<file path="src/rtl/pra_pkg.sv">
// rtl/pra_pkg.sv - shared constants and helpers for the pipelined ripple adder
//
// Purpose : default geometry of the adder and the chunk-width helper.
// Ports   : none (package).
package pra_pkg;

   localparam int PRA_WIDTH  = 16;
   localparam int PRA_STAGES = 4;

   // Bits handled by one pipeline stage.
   function automatic int chunk_width(input int width, input int stages);
      return width / stages;
   endfunction

endpackage

</file>
<file path="src/rtl/rca_slice.sv">
// rtl/rca_slice.sv - combinational ripple-carry chunk
//
// Purpose : W-bit ripple-carry adder used as one pipeline stage's arithmetic.
// Ports   : a, b   - W-bit addends
//           cin    - carry into bit 0
//           sum    - W-bit sum
//           cout   - carry out of bit W-1
module rca_slice #(
   parameter int W = 4
) (
   input  logic [W-1:0] a,
   input  logic [W-1:0] b,
   input  logic         cin,
   output logic [W-1:0] sum,
   output logic         cout
);

   logic [W:0] c;

   always_comb begin
      c    = '0;
      sum  = '0;
      c[0] = cin;
      for (int i = 0; i < W; i++) begin
         sum[i]   = a[i] ^ b[i] ^ c[i];
         c[i + 1] = (a[i] & b[i]) | (c[i] & (a[i] ^ b[i]));
      end
   end

   assign cout = c[W];

endmodule

</file>
<file path="src/rtl/pipelined_ripple_adder.sv">
// rtl/pipelined_ripple_adder.sv - valid/ready pipelined ripple-carry adder/subtractor
//
// Purpose : adds (a + b + cin) or subtracts (a - b) over STAGES pipeline
//           stages, each stage rippling WIDTH/STAGES bits.
// Ports   : clk, rst            - clock, synchronous active-high reset
//           in_valid, in_ready  - operand beat handshake
//           a, b, cin, sub      - operands, carry-in (add only), subtract select
//           out_valid, out_ready- result beat handshake
//           sum, cout           - result and raw MSB carry (1 = no borrow in sub)
//           ovf                 - signed overflow, only when PRA_OVF_EN is defined
module pipelined_ripple_adder
   import pra_pkg::*;
#(
   parameter int WIDTH  = PRA_WIDTH,
   parameter int STAGES = PRA_STAGES
) (
   input  logic             clk,
   input  logic             rst,
   input  logic             in_valid,
   output logic             in_ready,
   input  logic [WIDTH-1:0] a,
   input  logic [WIDTH-1:0] b,
   input  logic             cin,
   input  logic             sub,
   output logic             out_valid,
   input  logic             out_ready,
   output logic [WIDTH-1:0] sum,
`ifdef PRA_OVF_EN
   output logic             cout,
   output logic             ovf
`else
   output logic             cout
`endif
);

   localparam int CW = chunk_width(WIDTH, STAGES);
   // The last stage needs no operand skew registers.
   localparam int NQ = (STAGES > 1) ? STAGES - 1 : 1;

   logic             advance;

   // Inputs seen by each stage: stage 0 from the ports, stage k from stage k-1.
   logic [WIDTH-1:0] a_in  [STAGES];
   logic [WIDTH-1:0] b_in  [STAGES];
   logic [WIDTH-1:0] s_in  [STAGES];
   logic             c_in  [STAGES];
   logic             v_in  [STAGES];

   // Remaining operand bits are kept right-aligned so the next chunk is
   // always at bit 0; completed sum chunks accumulate in place.
   logic [WIDTH-1:0] a_q     [NQ];
   logic [WIDTH-1:0] b_q     [NQ];
   logic [WIDTH-1:0] sum_q   [STAGES];
   logic             carry_q [STAGES];
   logic             valid_q [STAGES];

   logic [CW-1:0]    s_chunk [STAGES];
   logic             c_chunk [STAGES];

   assign advance  = !valid_q[STAGES-1] || out_ready;
   assign in_ready = advance && !rst;

   always_comb begin
      a_in[0] = a;
      b_in[0] = sub ? ~b : b;
      c_in[0] = sub ? 1'b1 : cin;
      s_in[0] = '0;
      v_in[0] = in_valid;
      for (int k = 1; k < STAGES; k++) begin
         a_in[k] = a_q[k-1];
         b_in[k] = b_q[k-1];
         c_in[k] = carry_q[k-1];
         s_in[k] = sum_q[k-1];
         v_in[k] = valid_q[k-1];
      end
   end

   for (genvar k = 0; k < STAGES; k++) begin : g_stage
      rca_slice #(.W(CW)) u_slice (
         .a    (a_in[k][CW-1:0]),
         .b    (b_in[k][CW-1:0]),
         .cin  (c_in[k]),
         .sum  (s_chunk[k]),
         .cout (c_chunk[k])
      );
   end

`ifdef PRA_OVF_EN
   logic ovf_q;
`endif

   // A stall freezes every stage at once, so bubbles and beats keep their spacing.
   always_ff @(posedge clk) begin
      if (rst) begin
         for (int k = 0; k < STAGES; k++) begin
            valid_q[k] <= 1'b0;
            carry_q[k] <= 1'b0;
            sum_q[k]   <= '0;
         end
         for (int k = 0; k < NQ; k++) begin
            a_q[k] <= '0;
            b_q[k] <= '0;
         end
`ifdef PRA_OVF_EN
         ovf_q <= 1'b0;
`endif
      end else if (advance) begin
         for (int k = 0; k < STAGES; k++) begin
            valid_q[k] <= v_in[k];
            carry_q[k] <= c_chunk[k];
            sum_q[k]   <= s_in[k] | (WIDTH'(s_chunk[k]) << (CW * k));
         end
         for (int k = 0; k < STAGES - 1; k++) begin
            a_q[k] <= a_in[k] >> CW;
            b_q[k] <= b_in[k] >> CW;
         end
`ifdef PRA_OVF_EN
         // The last stage works on the top chunk, so its MSBs are the operand signs.
         ovf_q <= (a_in[STAGES-1][CW-1] == b_in[STAGES-1][CW-1]) &&
                  (s_chunk[STAGES-1][CW-1] != a_in[STAGES-1][CW-1]);
`endif
      end
   end

   assign out_valid = valid_q[STAGES-1];
   assign sum       = sum_q[STAGES-1];
   assign cout      = carry_q[STAGES-1];
`ifdef PRA_OVF_EN
   assign ovf       = ovf_q;
`endif

endmodule

</file>
<file path="config.mk">
export PLATFORM = asap7
export DESIGN_NAME = pipelined_ripple_adder
export DESIGN_NICKNAME = d
export VERILOG_FILES = /design/src/rtl/pra_pkg.sv /design/src/rtl/rca_slice.sv /design/src/rtl/pipelined_ripple_adder.sv
export SDC_FILE = /design/constraint.sdc
export NUM_CORES = 1
export LEC_CHECK = 0
export BUFFER_PORTS_ARGS = -buffer_cell BUFx4_ASAP7_75t_R
export CORE_ASPECT_RATIO = 1.1
export CORE_UTILIZATION = 55
export CORNER = TC
export DETAILED_ROUTE_END_ITERATION = 16
export GPL_TIMING_DRIVEN = 0
export HOLD_SLACK_MARGIN = 8.0
export PLACE_DENSITY = 0.78
export SYNTH_ARGS = -nofsm -noshare
export SYNTH_HDL_FRONTEND = slang
export SYNTH_SLANG_ARGS = --single-unit
</file>
<file path="constraint.sdc">
# times in ps, capacitances in fF
create_clock -name clk -period 810 [get_ports clk]
set_input_delay 162 -clock clk [delete_from_list [all_inputs] [get_ports clk]]
set_output_delay 162 -clock clk [all_outputs]
set_load 5 [all_outputs]
</file>
==> reports/metrics.cfg, run 1 <==
[floorplan]
num_rows = 40
die_w_microns = 12.0
io_pins = 57
core_area_sq_um = 107
start_util = 0.565
die_y_microns = 13.0
die_area_sq_um = 156

[run_status]
status = complete, no violations

[setup_path]
cp.required_ps = 648
critPathSlowestCell = BUFx2
worst_setup_path_start_kind = input port
cp_max_fo = 10
r2r-end = sum_q[3][15]
cp_slowest_stage_delay_ps = 37
rr_startpoint = b_q[0][24]
r2r_cells = 10
worst-setup-path-type = input port to primary output
path_buf_inv = 5
critical_path.top_delay_family = buffers and inverters
crit_path_end_kind = primary output
path_cells = BUFx4 > INVx1 > BUFx2 > BUFx2 > AND2x2 > BUFx4
critical_path_arrival_ps = 327
rrSetupSlack_ps = 502

[global_routing]
grtUsagem3 = 0.185
m4_usage = 0.0199
grt_overflow = 0
grt_busiest_layer = M2
use_m2 = 0.192
grt_pass1_vias = 3695
grt_max_degree = 16
grt_util_all_layers = 0.0891
grt_pass1_wl_microns = 1760

[run]
drv_cap = 0

[drt]
viasPerCell = 6.50
drt-initial-drc-count = 128
antenna_left = 0
firstDrtPassIters = 4
num_vias = 3829
wirelength_microns = 1080
wl_per_cell_microns = 1.83
drc = 0

[min_path]
whs_endpoint = valid_q[3]
holdCritPathClass = flop to flop
min_path_cells = 1
worstHoldStart = valid_q[2]

[clock_tree]
ctsResizeCount = 0
cts_buffers = 9
worstSkewPairLatency_ps = 65
clockBufferDepth = 2
cts_tree = built
clock_sinks = 96
cts_hold_buf = 0
root_buffer = BUFx4
cts_post_setup_buffers_inserted = 0
cts.clk_slew.worst_paths_ps = 26
h-tree-depth = 3

[pwr]
powerDensity_nw_per_um2 = 4270
p_leak_nw = 65.2
peakVddDrop_mv = 1.73

[final_layout]
nNetsFinal = 558
design_area_sq_um = 70.5
register_area_sq_um = 28.0
final_cell_mix = 96 x DFFHQNx1, 87 x OA211x2, 82 x INVx1
final_common_cell = DFFHQNx1
n_antenna_cell = 0
multi_input_area_sq_um = 25.7
drive_gt1_frac = 0.448
fillCellCount = 554
syn2layout_area_growth_pct = 16.2

[synth]
ys_seq_area_frac = 0.462
synth_comb_area_leader = compound AO/OA/AOI/OAI gates
syn_area_sq_um = 60.7
synth.distinct_cells = 18
synth_compound_area_frac = 0.196
syn_inst = 438
synth_xor_area_frac = 0.0423
synthAdderAreaFrac = 0.0538
postSynthNetCount = 492
ys_ff_latch = 96
post_synth.cell_area_avg_sq_um = 0.138
ys_warn_count = 1
synth-simple-area-share = 0.132

[timing]
post-route-period-util = 0.604
slew_viol_final = 0
min_period_ps = 489
fmax_mhz = 2050
grt_setup_unrepaired = no
max_slew_margin = 0.791
hold_viol_final = 0
setup_viol = 0
max_slew.worst_pin.slew_ps = 66.7
worst_slack_ps = 321
tns_ps = 0
finClkSkew_ps = 4.32

[placement]
dp_worst_setup_slack_ps = 317
port_buffers = 55
post-dp-hpwl_microns = 810
post_dp_cell_area_sq_um = 68.6
gp_congestion = 0.555

report_power, final:
group | switching, mW | internal [mW] | total, mW | leakage, nW
Combinational | 0.0245 | 0.0296 | 0.0542 | 41.2
Sequential | 0.00561 | 0.155 | 0.160 | 21.6
Clock | 0.0467 | 0.0398 | 0.0865 | 2.41
Total | 0.0768 | 0.224 | 0.301 | 65.2
stage by stage:
stage               std cells  total power [mW]   util  hold slack, ps
detailed placement        573             0.220  0.639            57.8
global route              589             0.309  0.657            60.5
CTS                       589             0.302  0.657            56.6
floorplan                 438             0.207      -            53.1
global placement          573             0.220  0.639            56.9
finish                    589             0.301  0.657            57.8
metal layers:
metal | part of all wire | wire (microns)
M2 | 0.38 | 407
M3 | 0.50 | 542
M4 | 0.073 | 79
M5 | 0.045 | 48
M6 | 0 | 0
M7 | 0 | 0
kinds of logic (layout without fill, tap and decap cells):
| family | after synthesis | count (layout) |
|---|---|---|
| and+or+nand+nor | 91 | 91 |
| AOI/OAI and AO/OA | 104 | 104 |
| DFF | 96 | 96 |
| adders and majority gates | 16 | 16 |
| xor gates and xnor gates | 16 | 16 |
| buffers and inverters | 115 | 186 |
cells in the mapped netlist (all sizes together):
library cell  count  area share
AND2              1      0.0014
AO21              4      0.0058
AOI21             5      0.0096
BUF              33       0.055
DFFHQN           96        0.46
FA               16       0.054
INV              82       0.059
NAND2            78        0.11
NOR2              1      0.0024
OA21              8       0.013
OA211            87        0.17
OR2              11       0.016
XNOR2             9       0.024
XOR2              7       0.019
final cells by class:
| class | instances | area share |
|---|---|---|
| Buffer | 33 | 0.0471 |
| Clock buffer | 13 | 0.0236 |
| Clock inverter | 3 | 0.00352 |
| Inverter | 82 | 0.0509 |
| Multi-Input combinational cell | 227 | 0.365 |
| Sequential cell | 96 | 0.397 |
| Tap cell | 80 | 0.0331 |
| Timing Repair Buffer | 55 | 0.0796 |
sequential cells by signal, summed over array words and instances, names as in the netlist:
register / count
carry_q: 4
valid_q: 4
sum_q: 40
b_q: 24
a_q: 24
worst max path at each step:
stage | startpoint | depth (start not counted) | endpoint | slack, ps
final | rst | 6 | in_ready | 321
after global routing | rst | 6 | in_ready | 316
after CTS | rst | 6 | in_ready | 322
after detailed placement | sub | 10 | sum_q[0][3] | 317
after global placement | sub | 10 | sum_q[0][3] | 320
after floorplan | sub | 10 | sum_q[0][3] | 343
worst register-to-register path, delay by kind of cell, from the launching register on:
kind | cells | stage delay [ps]
adders and majority gates | 4 | 123
and+or+nand+nor | 1 | 21
DFF | 1 | 53
AOI/OAI and AO/OA | 1 | 28
buffers and inverters | 4 | 72
No activity file was read; power rests on OpenSTA's default activity.
==> inputs of run 2 (changes only) <==
CORE_UTILIZATION = 53   (was 55)
clock period = 445 ps   (was 810 ps; I/O delays follow)
==> run 2 against run 1 <==
Clock skew increased by 0.28 ps. Combinational power increased by 82%. Worst setup slack got worse by 240 ps. Routed wire length decreased by 3.0%. Register-to-register slack got worse by 360 ps. Final cell count increased by 0.34%. Clock power increased by 75%. Global-route usage decreased by 0.64 points. Count of clock-buffer cells in the layout unchanged. Design area decreased by 0.10%. Die area increased by 3.2%. First-iteration DRC count decreased by 4.7%.
==> reports/metrics.cfg, run 2 (synthesis results as in run 1) <==
[timing]
worst_slack_ps = 84.2
finClkSkew_ps = 4.60
max_slew.worst_pin.slew_ps = 63.1
setup_viol = 0
grt_setup_unrepaired = no
slew_viol_final = 0
min_period_ps = 361
max_slew_margin = 0.803
hold_viol_final = 0
fmax_mhz = 2770
post-route-period-util = 0.811
tns_ps = 0

[drt]
antenna_left = 0
wl_m3_microns = 512
wirelength_microns = 1050
drc = 0
wl_m2_microns = 402
num_vias = 3811
m4_length_microns = 75
drt-initial-drc-count = 122
viasPerCell = 6.45
wl_per_cell_microns = 1.77
firstDrtPassIters = 4

[setup_path]
critPathSlowestCell = DFFHQNx1
critical_path.top_delay_family = buffers and inverters
cp.required_ps = 356
crit_path_end_kind = primary output
path_cells = OR2x2 > BUFx6f > BUFx3 > AND2x2 > BUFx4
cp_slowest_stage_delay_ps = 68
cp_max_fo = 10
path_buf_inv = 3
worst_setup_path_start_kind = flop
critical_path_arrival_ps = 272
worst-setup-path-type = flop to primary output

[pwr]
intPower_mw = 0.400
power.share.combinational = 0.182
sequentialPowerShare = 0.539
p_leak_nw = 65.0
total_power_mw = 0.541
switching_share = 0.259
peakVddDrop_mv = 3.09
powerDensity_nw_per_um2 = 7670
power_frac_clock = 0.279
p_switching_mw = 0.140

[clock_tree]
clock_sinks = 96
worstSkewPairLatency_ps = 65
h-tree-depth = 3
cts_post_setup_buffers_inserted = 0
clockBufferDepth = 2
ctsResizeCount = 0
cts_buffers = 9
cts_tree = built
cts_hold_buf = 0
cts.clk_slew.worst_paths_ps = 27
root_buffer = BUFx4

[final_layout]
fillCellCount = 587
nNetsFinal = 558
final_common_cell = DFFHQNx1
largestRegisters = sum_q (40), a_q (24), b_q (24)
layout.cells.non_filler = 591
drive_gt1_frac = 0.448
syn2layout_area_growth_pct = 16.1
regMostFlops = sum_q
largest_reg_flops = 40
final_cell_mix = 96 x DFFHQNx1, 87 x OA211x2, 82 x INVx1
n_antenna_cell = 0

[placement]
post-dp-hpwl_microns = 803
port_buffers = 55
placedCellCount = 575
gp_congestion = 0.543
dp_worst_setup_slack_ps = 16.7

[min_path]
holdCritPathClass = input port to flop

[floorplan]
core_area_sq_um = 112
start_util = 0.540
num_rows = 41
die_w_microns = 12.2
die_y_microns = 13.2
die_area_sq_um = 161
io_pins = 57

[global_routing]
grt_util_all_layers = 0.0827
grt_overflow = 0
grt_pass1_wl_microns = 1710
grt_pass1_vias = 3752
grt_max_degree = 16

[run_status]
status = complete, no violations

[run]
drv_cap = 0

[run 2: cell count changes in the layout (fill, tap and decap cells not counted)]
cell / before / now
BUFx10: 0 / 2
BUFx24: 1 / 0
BUFx4f: 8 / 7
INVx5: 1 / 0
INVx6: 0 / 1
[run 2: stage by stage]
stage | hold WS, ps | utilization | instance area [sq um]
final | 40.0 | 0.627 | 70.4
after global routing | 36.6 | 0.627 | 70.4
after CTS | 38.3 | 0.627 | 70.4
after detailed placement | 56.6 | 0.611 | 68.7
after global placement | 56.1 | 0.611 | 68.7
after floorplan | 53.1 | - | 60.7
[run 2: metal layers]
metal / share of wire / global-route usage / up-vias
M1: - / - / 1493
M2: 0.38 / 0.181 / 2092
M3: 0.49 / 0.167 / 172
M4: 0.072 / 0.0183 / 52
M5: 0.052 / 0.0397 / 2
M6: 0 / 0 / 0
M7: 0 / 0 / -
[run 2: layout make-up]
| type | count | area [sq um] | share of cell area |
|---|---|---|---|
| Timing Repair Buffer | 55 | 5.61 | 0.0797 |
| Tap cell | 82 | 2.39 | 0.0339 |
| Multi-Input combinational cell | 227 | 25.7 | 0.366 |
| Inverter | 82 | 3.59 | 0.0509 |
| Buffer | 33 | 3.32 | 0.0472 |
| Clock buffer | 13 | 1.52 | 0.0215 |
| Clock inverter | 3 | 0.262 | 0.00373 |
| Sequential cell | 96 | 28.0 | 0.397 |
[run 2: power by group through the flow]
| stage | Sequential, mW | Clock, mW | Combinational [mW] |
|---|---|---|---|
| final | 0.291 | 0.151 | 0.0985 |
| after floorplan | 0.301 | 0 | 0.0764 |
| after CTS | 0.291 | 0.151 | 0.0989 |
| after detailed placement | 0.302 | 0 | 0.0987 |
| after global routing | 0.292 | 0.158 | 0.103 |
| after global placement | 0.302 | 0 | 0.0977 |
[run 2: worst paths after layout]
kind / from / to / slack, ps / cells past startpoint
worst max-delay path: valid_q[3] / in_ready / 84 / 5
worst min-delay path: rst / valid_q[3] / 40 / 2
worst max register to register: b_q[0][0] / sum_q[1][7] / 138 / 10
worst min register to register: valid_q[2] / valid_q[3] / 55 / 1
[run 2: worst register-to-register path, stage delays in order, from the launching register on]
cell	delay, ps
DFFHQNx1	54
INVx1	17
FAx1	27
INVx1	18
FAx1	23
INVx1	18
FAx1	26
INVx1	18
FAx1	50
NAND2x1	20
OA211x2	28
==> inputs of run 3 (changes only) <==
CORE_UTILIZATION = 55   (was 53)
clock period = 340 ps   (was 445 ps; I/O delays follow)
==> run 3 against run 2 <==
Sequential share of layout area hardly changed. Routed wire length is 1.4% higher. Design area hardly changed. Die area is 3.1% lower. Critical endpoint unchanged. Largest power group unchanged. Core utilization is 2.9 points higher. Largest cell class unchanged. Global-route usage is 0.42 points higher. Worst setup slack worse by 68 ps.
==> reports/metrics.cfg, run 3 (synthesis results as in run 1) <==
[drt]
num_vias = 3836
antenna_left = 0
wl_per_cell_microns = 1.80
wirelength_microns = 1060
firstDrtPassIters = 4
drc = 0
viasPerCell = 6.52
drt-initial-drc-count = 105

[floorplan]
die_w_microns = 12.0
start_util = 0.565
core_area_sq_um = 107
die_y_microns = 13.0
die_area_sq_um = 156
num_rows = 40
io_pins = 57

[pwr]
p_switching_mw = 0.178
total_power_mw = 0.689
sequentialPowerShare = 0.553
peakVddDrop_mv = 3.90
power_frac_clock = 0.257
p_leak_nw = 65.2
powerDensity_nw_per_um2 = 9790
power.share.combinational = 0.189
intPower_mw = 0.511
switching_share = 0.258

[global_routing]
grt_pass1_vias = 3722
grtUsagem3 = 0.179
grt_overflow = 0
grt_pass1_wl_microns = 1730
use_m2 = 0.193
grt_busiest_layer = M2
m4_usage = 0.0171
grt_util_all_layers = 0.0870
grt_max_degree = 15

[clock_tree]
cts_tree = built
cts_hold_buf = 0
cts.clk_slew.worst_paths_ps = 25
root_buffer = BUFx4
clockBufferDepth = 2
ctsResizeCount = 0
cts_buffers = 9
worstSkewPairLatency_ps = 66
clock_sinks = 96
cts_post_setup_buffers_inserted = 1
h-tree-depth = 3

[placement]
port_buffers = 55
post_dp_cell_area_sq_um = 68.8
gp_congestion = 0.539
post-dp-hpwl_microns = 811

[timing]
hold_viol_final = 0
setup_viol = 0
grt_setup_unrepaired = no
min_period_ps = 324
max_slew.worst_pin.slew_ps = 64.6
slew_viol_final = 0
finClkSkew_ps = 5.65
max_slew_margin = 0.798
tns_ps = 0
fmax_mhz = 3090
post-route-period-util = 0.953

[setup_path]
crit_path_end_kind = primary output
worst-setup-path-type = flop to primary output
r2r_cells = 10
rrSetupSlack_ps = 31
cp.required_ps = 272
worst_setup_path_start_kind = flop
rr_startpoint = b_q[0][24]
cp_max_fo = 10
r2r-end = sum_q[3][15]
critical_path_arrival_ps = 256

[min_path]
worstHoldStart = rst
holdCritPathClass = input port to flop
min_path_cells = 2
whs_endpoint = valid_q[3]

[run_status]
status = complete, no violations

[final_layout]
n_antenna_cell = 0
drive_gt1_frac = 0.447
nNetsFinal = 559
design_area_sq_um = 70.4
largestRegisters = sum_q (40), a_q (24), b_q (24)
largest_reg_flops = 40
syn2layout_area_growth_pct = 16.1
final_cell_mix = 96 x DFFHQNx1, 87 x OA211x2, 82 x INVx1
final_common_cell = DFFHQNx1
regMostFlops = sum_q

[run]
drv_cap = 0

==> run 3: final cells by class <==
type	instances	area, sq um
inverters	82	3.59
clock inverters	2	0.175
plain buffers	33	3.54
fillers	566	36.9
multi-input cells	227	25.7
repair buffers	56	5.70
clock buffers	12	1.31
well taps	80	2.33
flip-flops and latches	96	28.0
==> run 3: how the worst max path moves through the flow <==
stage                from     endpoint  slack [ps]  cells past startpoint
2_1_floorplan         sub  sum_q[0][3]         0.4                     10
3_3_place_gp          sub  sum_q[0][3]         -23                     10
3_5_place_dp          sub  sum_q[0][3]         -26                     10
4_1_cts        valid_q[3]     in_ready          14                      5
5_1_grt        valid_q[3]     in_ready           6                      5
6_report       valid_q[3]     in_ready          16                      5
==> run 3: metrics by stage <==
| stage | utilization | instances | setup WS [ps] | hold slack (ps) |
|---|---|---|---|---|
| after floorplan | - | 438 | 0.390 | 53.1 |
| after global placement | 0.641 | 573 | -23.2 | 54.4 |
| after detailed placement | 0.641 | 573 | -26.0 | 56.1 |
| after CTS | 0.656 | 588 | 14.4 | 19.6 |
| after global routing | 0.656 | 588 | 5.89 | 17.8 |
| final | 0.656 | 588 | 15.9 | 21.4 |
==> run 3: power groups by stage <==
stage | combinational, mW | clock (mW) | sequential, mW
after floorplan | 0.101 | 0 | 0.394
after global placement | 0.129 | 0 | 0.395
after detailed placement | 0.130 | 0 | 0.396
after CTS | 0.131 | 0.178 | 0.381
after global routing | 0.136 | 0.187 | 0.383
final | 0.130 | 0.177 | 0.381
==> run 3: critical path, cell delays in order, from the launching register on <==
cell and delay (ps):
DFFHQNx1 55, OR2x2 28, BUFx6f 22, BUFx3 30, AND2x2 26, BUFx4 30
==> run 3: layer usage <==
layer,vias to the layer above,wire length (microns)
M7,-,0
M6,0,0
M5,0,42
M4,47,74
M3,210,533
M2,2086,411
M1,1493,-
